File: src/rtl/ring_freq_meter.sv
// ring_freq_meter: counts synchronised oscillator rising edges over a programmable
// gate window of clk cycles and latches the result with a one-cycle valid strobe.
module ring_freq_meter #(
   parameter int CNT_W       = 16,
   parameter int GATE_W      = 16,
   parameter int SYNC_STAGES = 2
) (
   input  logic              clk,
   input  logic              rst,
   input  logic              osc_in,
   input  logic [GATE_W-1:0] gate_cycles,
   input  logic              start,
   input  logic              cont,
   output logic              busy,
   output logic [CNT_W-1:0]  result,
   output logic              valid,
   output logic              overflow
);
   typedef enum logic [1:0] {IDLE, ARM, GATE, DONE} state_t;
   state_t state_q, state_d;
   logic [SYNC_STAGES-1:0] sync_q;
   logic prev_q, edge_w;
   logic [GATE_W-1:0] n_q, n_d, t_q, t_d;
   logic [CNT_W-1:0] cnt_q, cnt_d, result_q, result_d;
   logic cont_q, cont_d, wovf_q, wovf_d, ovf_q, ovf_d, valid_q, valid_d;
   // prev tracks the synchroniser output in every state so a window never opens on a false edge
   assign edge_w = sync_q[SYNC_STAGES-1] & ~prev_q;
   always_ff @(posedge clk) begin
      if (rst) begin
         state_q  <= IDLE;
         sync_q   <= '0;
         prev_q   <= 1'b0;
         n_q      <= '0;
         t_q      <= '0;
         cnt_q    <= '0;
         result_q <= '0;
         cont_q   <= 1'b0;
         wovf_q   <= 1'b0;
         ovf_q    <= 1'b0;
         valid_q  <= 1'b0;
      end else begin
         state_q  <= state_d;
         sync_q   <= {sync_q[SYNC_STAGES-2:0], osc_in};
         prev_q   <= sync_q[SYNC_STAGES-1];
         n_q      <= n_d;
         t_q      <= t_d;
         cnt_q    <= cnt_d;
         result_q <= result_d;
         cont_q   <= cont_d;
         wovf_q   <= wovf_d;
         ovf_q    <= ovf_d;
         valid_q  <= valid_d;
      end
   end
   always_comb begin
      state_d  = state_q;
      n_d      = n_q;
      t_d      = t_q;
      cnt_d    = cnt_q;
      result_d = result_q;
      cont_d   = cont_q;
      wovf_d   = wovf_q;
      ovf_d    = ovf_q;
      valid_d  = 1'b0;
      case (state_q)
         IDLE: if (start) begin
            state_d = ARM;
            n_d     = (gate_cycles == '0) ? GATE_W'(1) : gate_cycles;
            cont_d  = cont;
            cnt_d   = '0;
            wovf_d  = 1'b0;
            t_d     = '0;
         end
         ARM: begin
            t_d     = (t_q == GATE_W'(1)) ? '0 : t_q + GATE_W'(1);
            state_d = (t_q == GATE_W'(1)) ? GATE : ARM;
         end
         GATE: begin
            if (edge_w) begin
               if (&cnt_q) wovf_d = 1'b1;
               else cnt_d = cnt_q + CNT_W'(1);
            end
            t_d = t_q + GATE_W'(1);
            if (t_q == n_q - GATE_W'(1)) begin
               state_d  = DONE;
               valid_d  = 1'b1;
               result_d = cnt_d;
               ovf_d    = wovf_d;
            end
         end
         DONE: begin
            state_d = cont_q ? ARM : IDLE;
            cnt_d   = '0;
            wovf_d  = 1'b0;
            t_d     = '0;
         end
         default: state_d = IDLE;
      endcase
   end
   assign busy     = (state_q != IDLE);
   assign result   = result_q;
   assign valid    = valid_q;
   assign overflow = ovf_q;
endmodule

File: config.mk
export PLATFORM = asap7
export DESIGN_NAME = ring_freq_meter
export DESIGN_NICKNAME = d
export VERILOG_FILES = /design/src/rtl/ring_freq_meter.sv
export SDC_FILE = /design/constraint.sdc
export NUM_CORES = 1
export LEC_CHECK = 0
export ABC_CLOCK_PERIOD_IN_PS = 340
export BUFFER_PORTS_ARGS = -buffer_cell BUFx2_ASAP7_75t_R
export CAP_MARGIN = 5
export CORE_MARGIN = 0.75
export CORE_UTILIZATION = 38
export CORNER = BC
export DETAILED_ROUTE_END_ITERATION = 8
export GPL_TIMING_DRIVEN = 0
export SLEW_MARGIN = 20
export SYNTH_ARGS = -nofsm -noshare
export SYNTH_HDL_FRONTEND = slang
export SYNTH_SLANG_ARGS = --single-unit
File: constraint.sdc
# times in ps, capacitances in fF
create_clock -name clk -period 340 [get_ports clk]
set_input_delay 68 -clock clk [delete_from_list [all_inputs] [get_ports clk]]
set_output_delay 68 -clock clk [all_outputs]
set_load 5 [all_outputs]
-- Word-level counts from Yosys, hierarchy flattened
Index checks and enable logic that the tools add are counted.
W data, S select, Z words.
- register bits: 73
- bits of input ports: 21
- output and inout bits: 19
- word-level logic and storage cells: 51
- $add $sub $neg: 3
- equal/unequal tests: 7
- mux-type cells: 17
- bitwise logic cells: 3
- reduce and logical (&&, ||, !) cells: 10
- operator list (cell ; number):
    $mux W16 ; 5
    $pmux W16 S4 ; 1
    $pmux W16 S3 ; 1
    $add A16 B1 Y16 const B ; 2
    $eq A16 B1 Y1 const B ; 1
    $eq A16 B16 Y1 ; 1
    $logic_not A16 Y1 ; 1
    $reduce_and A16 Y1 ; 1
    $sub A16 B1 Y16 const B ; 1
    $pmux W2 S4 ; 1
    $reduce_and A2 Y1 ; 4
    $mux W2 ; 3
    $mux W1 ; 5
    $eq A2 B2 Y1 const B ; 2
    $ne A2 B2 Y1 const B ; 2
    $pmux W1 S3 ; 1
    $reduce_bool A3 Y1 ; 1
    $eq A2 B1 Y1 const B ; 1
    $logic_not A2 Y1 ; 1
    $not A1 Y1 ; 2
    $reduce_bool A2 Y1 ; 1
    $reduce_or A2 Y1 ; 1
    $and A1 B1 Y1 ; 1

-- Depth between registers and ports, before layout
Gate-level depths: netlist of the first run.
- depth in word-level cells: 4
- depth in mapped cells: 9
- depth with buffers taken out: 7

-- Worst setup path before layout of the first run
OpenSTA, ideal clock, no wires.
- kind: reg2reg
- from: register n_q[2]
- to: register result_q[6], in the netlist result[6]
- setup time: 15.0 ps
- arrival time: 251.7 ps
- data required time: 325.0 ps
- path slack: 73.3 ps
- cell stages (with the launch flop): 10
- buffers on the path: 2
- period minus slack after synthesis: 266.7 ps
- path through: DFFHQNx1 > BUFx6f > AND5x2 > AND3x2 > INVx1 > OR4x1 > AOI211x1 > BUFx3 > AND4x1 > AO21x2
- cells in the longest elaborated chain, start to end: 3
- ends and longest elaborated chain (item ; line ; text):
    start, declared ; 23 ; logic [GATE_W-1:0] n_q, n_d, t_q, t_d;
    start signal, assigned ; 45 ; n_q <= n_d;
    $sub A16 B1 Y16 ; 84 ; if (t_q == n_q - GATE_W'(1)) begin
    $eq A16 B16 Y1 ; 84 ;
    $reduce_and A2 Y1 (no source line) ; n/a ;
    end signal, assigned ; 48 ; result_q <= result_d;
    end, declared ; 24 ; logic [CNT_W-1:0] cnt_q, cnt_d, result_q, result_d;
Every way passes these cells.
A chain may end at the register's enable or synchronous reset.

-- Worst setup path after layout of the first run
- from: register n_q[0]
- to: register result_q[8], in the netlist result[8]
The elaborated chain is that of the path after synthesis.

==> impl_results.md, run 1 <==
- Outcome: completed
- Tcrit/Tclk final: 85.88%
- CP Buf/Inv Count: 1
- Post-DRT Antenna Nets: 0
- Worst setup path class: reg -> reg
- Via count: 4482
- Mean post-synth cell area: 0.1290 µm²
- Worst-path clk slew: 17 ps
- Cell taking the most area after synthesis: DFFHQNx1
- Core Footprint: 163.1 µm²
- Slew Viols, Final: 0
- Iteration-0 DRC Markers: 199
- Grt total ovfl: 0
- Crit-path leading delay family: simple AND/OR/NAND/NOR gates
- Top area cells in the synthesized netlist: DFFHQNx1 (34%), XNOR2x2 (4.6%), NAND2x1 (4.4%)
- Startpoint Class: register
- M4 wire length: 75 µm
- Final Hold Vio Count: 0
- # DRC: 0
- RSZ-0062 raised after global routing: false
- Synth Flop Type: DFFHQNx1
- P_sw: 0.2167 mW
- First-pass GRT wire length: 2.004 mm
- Syn. warnings: 1
- Pint: 0.5732 mW
- Hold WC Path Type: in -> reg
- Layout area overhead: 11.92%
- Sequential area share after synthesis: 33.74%
- Yosys cell types: 37
- Post-Layout Cell Count: 636
- HPWL Detailed: 961.5 µm
- Synthesized net count: 510
- Htree depth: 3
- CP Cell Sequence: AND5x2 > AND3x2 > NOR3x1 > OAI21x1 > AOI211x1 > NAND2x2 > BUFx12f > AO21x2
- CTS tree: done
- Slew HR: 73.73%
- I/O pins: 40
- Switching part of the total power: 27.44%
- Total Die Area: 206.9 µm²
- Wirelength, routed: 1.268 mm
- Setup TNS: 0 ps
- Final setup viols: 0
- Antenna cell count: 0
- Number of global-route vias before repair: 4097
- Height of the die: 14.38 µm
- Slowest CP cell: DFFHQNx1
- Register area: 21.29 µm²
- M3 wire len: 586 µm
- Power per cell area: 11190 mW/mm²
- Register-to-register setup slack: 48 ps
- CP peak stage delay: 57 ps
- Root Buffer: BUFx4
- Crit. End Element: register
- Yosys reg bits: 73
- Row count: 47
- Crit path DAT: 332 ps
- Final #Nets: 559
- Gate power share: 22.5%
- Worst Skew: 3.671 ps
- Fmax: 3425 MHz
- Max Fanout on Critical Path: 10
- Detailed Routing Iterations Pass 1: 4
- Worst vdd ir: 3.746 mV
- Min Tclk post-route: 292.0 ps
- CTS Buffer Depth: 2
- FFs w/ async S/R, synth: 0%
- Sequential share of power: 44.6%
- Layout fillers: 826
- Hold buffer count at cts: 0
- Required time worst endpoint: 380 ps
- Mapped Area: 63.09 µm²
- Clock sinks: 73
- Placer Congestion: 0.5527
- Post-cts gate resize count: 0
- Clock Power Share: 32.9%
- Num CTS Buffers: 9
- Max-cap violations: 0
- Share of the synthesized area in the top cell type: 33.74%
- I/O Buffers: 38
- DR vias/cell: 7.047
- Post-CTS Setup Inserts: 0
- Starting Density: 38.68%
- DP Cell Count: 621
- Die outline width: 14.38 µm
- Leak: 45.27 nW
- Largest net degree at the start of global routing: 12
- DR WL/cell: 1.994 µm
- Least-Margin Pin Slew: 84.07 ps
- Wl on M2: 568 µm
- WHS: 31.50 ps
- Ratio of cells with drive above 1 in the final layout: 36.16%
- Multi-input logic area: 37.24 µm²
- Synth Instances: 489
- Clock Latency Late Sink: 48 ps
- Tot GR Track Use: 7.564%
## worst reg2reg max path, stage by stage (launching register included)
cell and delay, ps:
DFFHQNx1 57, AND5x2 44, AND3x2 30, NOR3x1 15, OAI21x1 15, AOI211x1 44
NAND2x2 41, BUFx12f 23, AO21x2 17
## routing by layer
metal / part of all wire (%) / global-route usage, %
M2: 45 / 18.79
M3: 46 / 13.97
M5: 2.9 / 2.644
M4: 5.9 / 1.541
M6: 0 / 0
M7: 0 / 0
## cell usage in the layout, fill, tap and decap left out, drive strengths merged
| cell type | n |
|---|---|
| OA21 | 14 |
| AND2 | 17 |
| OAI22 | 6 |
| XNOR2 | 20 |
| AO221 | 5 |
| NAND2 | 33 |
| XOR2 | 15 |
| AO31 | 1 |
| OR3 | 21 |
| AO21 | 33 |
| BUF | 82 |
| OA211 | 23 |
| OR5 | 6 |
| OAI21 | 19 |
| AND4 | 20 |
| DFFHQN | 73 |
| NOR3 | 4 |
| OR4 | 10 |
| OR2 | 15 |
| AND5 | 9 |
| AO32 | 3 |
| AOI21 | 6 |
| NOR2 | 29 |
| AND3 | 23 |
| INV | 48 |
| NAND3 | 2 |
| AOI211 | 5 |
## registers in the layout, summed over array words and instances, names as in the netlist
signal,flops
result,16
t_q,16
cont_q,1
valid,1
wovf_q,1
prev_q,1
cnt_q,16
overflow,1
n_q,16
state_q,2
sync_q,2
## layout make-up
| class | instances | share of cell area [%] |
|---|---|---|
| sequential | 73 | 30.15 |
| clock buffer | 15 | 2.849 |
| inverter | 48 | 2.973 |
| multi-input combinational | 339 | 52.74 |
| buffer | 29 | 3.490 |
| timing repair buffer | 38 | 3.923 |
| tap | 94 | 3.882 |
## path summary, 6_finish.rpt
kind,from,end,cells past startpoint
worst min register to register,sync_q[0]$_SDFF_PP0_,sync_q[1]$_SDFF_PP0_,1
worst max-delay path,n_q[0]$_SDFFE_PP0P_,result[8]$_SDFFE_PP0P_,8
worst min-delay path,osc_in,sync_q[0]$_SDFF_PP0_,2
worst max register to register,n_q[0]$_SDFFE_PP0P_,result[8]$_SDFFE_PP0P_,8
## metrics by stage
step / worst slack, ps / total power [mW] / utilization, % / cell area (µm²)
floorplan: 73.25 / 0.5181 / - / 63.09
global placement: 44.12 / 0.5404 / 42.06 / 68.60
detailed placement: 42.71 / 0.5417 / 42.06 / 68.60
CTS: 47.58 / 0.7942 / 43.30 / 70.61
global route: 32.85 / 0.8114 / 43.30 / 70.61
finish: 48.01 / 0.7900 / 43.30 / 70.61
## power groups by stage
stage	Clock, mW	Combinational, mW	Sequential, mW
floorplan	0	0.156	0.362
global placement	0	0.176	0.364
detailed placement	0	0.178	0.364
CTS	0.264	0.178	0.352
global route	0.274	0.185	0.353
finish	0.260	0.178	0.352
## cell usage after synthesis, types with 2 or more instances
cell type	n
AO21x2	7
XNOR2x2	18
XOR2x2	14
OA211x2	23
OR3x1	21
AOI21x1	6
NAND3x1	2
OAI21x1	19
AND3x1	22
BUFx2	25
AND4x1	20
OR2x2	15
NAND2x1	32
DFFHQNx1	73
AND2x2	16
NOR3x1	4
OR5x1	6
NOR2x1	29
INVx1	48
AO221x1	5
AND5x2	3
AOI211x1	5
OAI22x1	6
OR4x1	10
XNOR2x1	2
AND5x1	6
AO32x1	3
AO21x1	26
BUFx6f	2
OA21x2	14
## kinds of logic (layout without fill, tap and decap cells)
family / count (synthesis) / count (layout) / share of synthesized area (%)
buffers and inverters: 77 / 130 / 7.234
AO/OA/AOI/OAI: 115 / 115 / 20.73
AND/OR/NAND/NOR: 189 / 189 / 29.33
flip-flops: 73 / 73 / 33.74
XOR/XNOR: 35 / 35 / 8.967
(Power assumes the default switching activity.)
==> inputs of run 2 (changes only) <==
CORE_MARGIN = 1.2   (was 0.75)
SKIP_LAST_GASP = 1   (was unset)
==> impl_results.md, run 2 (same netlist as run 1, synthesis figures left out) <==
- Detailed Routing Iterations Pass 1: 4 (unchanged)
- HPWL Detailed: 974 µm (+1.3%)
- P_sw: 0.2238 mW (+3.3%)
- Core Footprint: 162.4 µm² (-0.42%)
- Worst hold start: osc_in
- Power per cell area: 12160 mW/mm² (+8.7%)
- Least-Margin Pin Slew: 83.63 ps (-0.4399 ps)
- Final setup viols: 0 (unchanged)
- Worst vdd ir: 4.174 mV (+11%)
- Grt total ovfl: 0 (unchanged)
- Sequential share of power: 40.6% (-4.0 points)
- Hold path depth: 2 (unchanged)
- Min Tclk post-route: 291.2 ps (-0.8349 ps)
- Die outline width: 15.28 µm (+6.3%)
- Final #Nets: 559 (unchanged)
- CP Buf/Inv Count: 1 (unchanged)
- Most frequent cells in the layout: DFFHQNx1 (73), BUFx2 (64), INVx1 (48)
- Crit-path leading delay family: simple AND/OR/NAND/NOR gates
- Starting Density: 38.85% (+0.16 points)
- RSZ-0062 raised after global routing: false
- Register-to-register setup slack: 49 ps (about the same)
- CP Cell Sequence: AND5x2 > AND3x2 > NOR3x1 > OAI21x1 > AOI211x1 > NAND2x2 > BUFx12f > AO21x2
- DR WL/cell: 2.006 µm (+0.63%)
- Worst Hold End: sync_q[0]$_SDFF_PP0_
- Critical R2R Launch: n_q[0]$_SDFFE_PP0P_
- Slew HR: 73.87% (+0.14 points)
- Leak: 46.10 nW (+1.8%)
- Pint: 0.6438 mW (+12%)
- Tcrit/Tclk final: 85.63% (-0.25 points)
- Tot GR Track Use: 6.899% (-0.66 points)
- Worst-path clk slew: 18 ps (about the same)
- Worst Skew: 3.150 ps (-0.5208 ps)
- Max Fanout on Critical Path: 10 (unchanged)
- Total Die Area: 233.6 µm² (+13%)
- Via count: 4466 (-0.36%)
- Most common library cell in the layout ignoring fill and taps: DFFHQNx1
- Root Buffer: BUFx4
- # DRC: 0 (unchanged)
- Critical path launch point: n_q[0]$_SDFFE_PP0P_
- Post-CTS Setup Inserts: 0 (unchanged)
- Slew Viols, Final: 0 (unchanged)
- Fmax: 3435 MHz (+0.29%)
- Htree depth: 3 (unchanged)
- Row count: 47 (unchanged)
- Ratio of cells with drive above 1 in the final layout: 36.28% (+0.12 points)
- Iteration-0 DRC Markers: 121 (-39%)
- Layout area overhead: 13.13%
- Gate power share: 20.5% (-2.0 points)
- Clock sinks: 73 (unchanged)
- Antenna cell count: 0 (unchanged)
- Switching part of the total power: 25.80% (-1.6 points)
- Wirelength, routed: 1.278 mm (+0.79%)
- Post-DRT Antenna Nets: 0 (unchanged)
- Post-cts gate resize count: 0 (unchanged)
- Num CTS Buffers: 9 (unchanged)
- I/O pins: 40 (unchanged)
- CTS Buffer Depth: 2 (unchanged)
- Outcome: completed
- Startpoint Class: register
- DR vias/cell: 7.011 (-0.51%)
- Placer Congestion: 0.5420 (-1.9%)
- Largest net degree at the start of global routing: 13 (+1)
- Hold WC Path Type: in -> reg
- Crit. End Element: register
- Slowest CP cell: DFFHQNx1
- First-pass GRT wire length: 2.035 mm (+1.5%)
- Final setup margin: 48.84 ps (+0.8349 ps)
- Hold buffer count at cts: 0 (unchanged)
- Required time worst endpoint: 381 ps (about the same)
- Final Hold Vio Count: 0 (unchanged)
- Layout fillers: 864 (+4.6%)
- Height of the die: 15.28 µm (+6.3%)
- I/O Buffers: 38 (unchanged)
- Terminus of the critical flop-to-flop path: result[5]$_SDFFE_PP0P_
- CTS tree: done
- Max-cap violations: 0 (unchanged)
- Clock Latency Late Sink: 47 ps (about the same)
- CP peak stage delay: 57 ps (about the same)
- Clock Power Share: 38.9% (+6.0 points)
- Crit path DAT: 332 ps (about the same)
- Setup TNS: 0 ps (unchanged)
- Setup Slack @ Placement: 44.37 ps (+1.662 ps)
- Number of global-route vias before repair: 4161 (+1.6%)
- Worst setup path class: reg -> reg
- Cells on worst reg2reg path: 8 (unchanged)
run 2: cell type report:
type	count	area (µm²)	share of cell area, %
Inverter	48	2.100	2.942
Timing Repair Buffer	38	2.770	3.882
Buffer	29	2.464	3.453
Sequential cell	73	21.29	29.83
Tap cell	94	2.741	3.841
Clock buffer	16	2.770	3.882
Multi-Input combinational cell	339	37.24	52.18
run 2: routing by layer:
layer	vias to the layer above	wire (µm)	global-route usage [%]
M1	1808	-	-
M2	2435	577	16.79
M3	193	576	12.78
M4	30	83	1.574
M5	0	40	2.552
M6	0	0	0
M7	-	0	0
run 2: power groups by stage:
stage	clock, mW	combinational [mW]	sequential [mW]
CTS	0.342	0.178	0.352
detailed placement	0	0.178	0.364
global route	0.351	0.185	0.352
global placement	0	0.176	0.364
finish	0.338	0.178	0.352
floorplan	0	0.156	0.362
run 2: how the worst max path moves through the flow:
stage | to | depth (start not counted)
3_5_place_dp | result[5]$_SDFFE_PP0P_ | 8
4_1_cts | result[5]$_SDFFE_PP0P_ | 8
3_3_place_gp | result[5]$_SDFFE_PP0P_ | 8
2_1_floorplan | result[6]$_SDFFE_PP0P_ | 9
6_report | result[5]$_SDFFE_PP0P_ | 8
5_1_grt | result[3]$_SDFFE_PP0P_ | 8
run 2: per-stage QoR:
step	cells	hold WS, ps	util [%]	total power, mW	cell area [µm²]
detailed placement	621	33.52	42.24	0.5417	68.60
global placement	621	33.50	42.24	0.5402	68.60
global route	637	26.12	43.94	0.8887	71.37
floorplan	489	32.84	-	0.5181	63.09
finish	637	30.19	43.94	0.8677	71.37
CTS	637	27.87	43.94	0.8725	71.37
==> inputs of run 3 (changes only) <==
CORE_MARGIN = 1   (was 1.2)
==> impl_results.md, run 3 (same netlist as run 1, synthesis figures left out) <==
- Htree depth: 3 (unchanged)
- Root Buffer: BUFx4
- Power per cell area: 11520 mW/mm² (-5.2%)
- CTS tree: done
- Terminus of the critical flop-to-flop path: result[5]$_SDFFE_PP0P_
- Fmax: 3390 MHz (-1.3%)
- First-pass GRT wire length: 2.081 mm (+2.3%)
- Iteration-0 DRC Markers: 142 (+17%)
- M3 wire len: 584 µm (+1.4%)
- Setup TNS: 0 ps (unchanged)
- Critical R2R Launch: n_q[0]$_SDFFE_PP0P_
- DR WL/cell: 2.014 µm (+0.39%)
- Largest net degree at the start of global routing: 13 (unchanged)
- Clock sinks: 73 (unchanged)
- Post-CTS Setup Inserts: 0 (unchanged)
- Leak: 45.54 nW (-1.2%)
- Worst Skew: 3.019 ps (-0.1310 ps)
- Ratio of cells with drive above 1 in the final layout: 36.28% (unchanged)
- Crit path DAT: 336 ps (+3 ps)
- Register-to-register setup slack: 45 ps (-4 ps)
- Worst Hold End: sync_q[0]$_SDFF_PP0_
- Design area: 70.87 µm² (-0.69%)
- Startpoint Class: register
- Max-cap violations: 0 (unchanged)
- Detailed Routing Iterations Pass 1: 4 (unchanged)
- DP Cell Count: 621 (unchanged)
- Total Die Area: 221.5 µm² (-5.2%)
- Post-cts gate resize count: 0 (unchanged)
- Number of global-route vias before repair: 4222 (+1.5%)
- Starting Density: 38.68% (-0.16 points)
- RSZ-0062 raised after global routing: false
- Max Fanout on Critical Path: 10 (unchanged)
- Worst-path clk slew: 19 ps (about the same)
- Hold path depth: 2 (unchanged)
- Placer Congestion: 0.5473 (+0.98%)
- Worst hold start: osc_in
- Design Power: 0.8168 mW (-5.9%)
- Final Hold Vio Count: 0 (unchanged)
- HPWL Detailed: 973.5 µm (about the same)
- Die outline width: 14.88 µm (-2.6%)
- I/O pins: 40 (unchanged)
- Outcome: completed
- Antenna cell count: 0 (unchanged)
- Least-Margin Pin Slew: 86.94 ps (+3.308 ps)
- Wl on M2: 568 µm (-1.6%)
- Tot GR Track Use: 7.250% (+0.35 points)
- Core Footprint: 163.1 µm² (+0.42%)
- CTS Buffer Depth: 2 (unchanged)
- Height of the die: 14.88 µm (-2.6%)
- CP peak stage delay: 58 ps (about the same)
- Layout area overhead: 12.34%
- Grt total ovfl: 0 (unchanged)
- Slew HR: 72.83% (-1.0 points)
- Dpl cell area: 68.60 µm² (unchanged)
- Cells on worst reg2reg path: 8 (unchanged)
- Most common library cell in the layout ignoring fill and taps: DFFHQNx1
- Min Tclk post-route: 295.0 ps (+3.805 ps)
- Final setup viols: 0 (unchanged)
- DR vias/cell: 7.075 (+0.92%)
- # DRC: 0 (unchanged)
- Num CTS Buffers: 9 (unchanged)
- Hold buffer count at cts: 0 (unchanged)
- Via count: 4507 (+0.92%)
- Slowest CP cell: DFFHQNx1
- Post-DRT Antenna Nets: 0 (unchanged)
- Tcrit/Tclk final: 86.75% (+1.1 points)
- Clock Latency Late Sink: 48 ps (about the same)
- Final core occ: 43.46% (-0.49 points)
- Wirelength, routed: 1.283 mm (+0.39%)
- CP Cell Sequence: AND5x2 > AND3x2 > NOR3x1 > OAI21x1 > AOI211x1 > NAND2x2 > BUFx12f > AO21x2
- Worst vdd ir: 3.848 mV (-7.8%)
- M4 wire length: 80 µm (-3.6%)
- Worst setup path class: reg -> reg
- Most frequent cells in the layout: DFFHQNx1 (73), BUFx2 (63), INVx1 (48)
- Post-Layout Cell Count: 637 (unchanged)
- Slew Viols, Final: 0 (unchanged)
- Crit. End Element: register
- Hold WC Path Type: in -> reg
- Required time worst endpoint: 381 ps (about the same)
- Row count: 47 (unchanged)
- Final #Nets: 559 (unchanged)
- I/O Buffers: 38 (unchanged)
-- run 3: changes by cell type in the layout (fill, tap and decap cells not counted) --
cell,change
BUFx24,-2
BUFx12,+1
BUFx2,-1
BUFx4f,+1
INVx5,+1
-- run 3: where the power goes --
part	switching (mW)	leakage, nW	internal (mW)
sequential	0.0143	12.0	0.338
combinational	0.0894	31.6	0.0885
clock	0.122	1.94	0.165
total	0.226	45.5	0.591
-- run 3: stage by stage --
stage	worst slack [ps]	hold WS, ps
after CTS	47.61	28.03
after floorplan	73.25	32.84
after global routing	34.03	27.13
final	45.04	30.07
after detailed placement	44.90	33.83
after global placement	46.32	33.28
-- run 3: worst max-delay path by stage --
stage	end	depth (start not counted)	from	slack (ps)
5_1_grt	result[5]$_SDFFE_PP0P_	8	n_q[0]$_SDFFE_PP0P_	34
4_1_cts	result[5]$_SDFFE_PP0P_	8	n_q[0]$_SDFFE_PP0P_	48
2_1_floorplan	result[6]$_SDFFE_PP0P_	9	n_q[2]$_SDFFE_PP0P_	73
3_5_place_dp	result[5]$_SDFFE_PP0P_	8	n_q[0]$_SDFFE_PP0P_	45
6_report	result[5]$_SDFFE_PP0P_	8	n_q[0]$_SDFFE_PP0P_	45
3_3_place_gp	result[5]$_SDFFE_PP0P_	8	n_q[0]$_SDFFE_PP0P_	46
-- run 3: final cells by class --
type                            count  area, µm²
Clock inverter                      1     0.1021
Tap cell                           94      2.741
Fill cell                         837      92.22
Clock buffer                       15      2.172
Multi-Input combinational cell    339      37.24
Buffer                             29      2.464
Timing Repair Buffer               38      2.770
Inverter                           48      2.100
Sequential cell                    73      21.29
-- run 3: worst max-delay path, delay by kind of cell, from the launching register on --
kind / cells / cell delay [ps]
AOI/OAI and AO/OA: 3 / 75
buffers and inverters: 1 / 21
DFF: 1 / 58
and+or+nand+nor: 4 / 126
-- run 3: routing by layer --
| metal | global-route usage [%] | up-vias | share of wire, % |
|---|---|---|---|
| M1 | - | 1808 | - |
| M2 | 17.85 | 2460 | 44 |
| M3 | 13.07 | 206 | 46 |
| M4 | 1.586 | 33 | 6.2 |
| M5 | 3.045 | 0 | 3.7 |
| M6 | 0 | 0 | 0 |
| M7 | 0 | - | 0 |
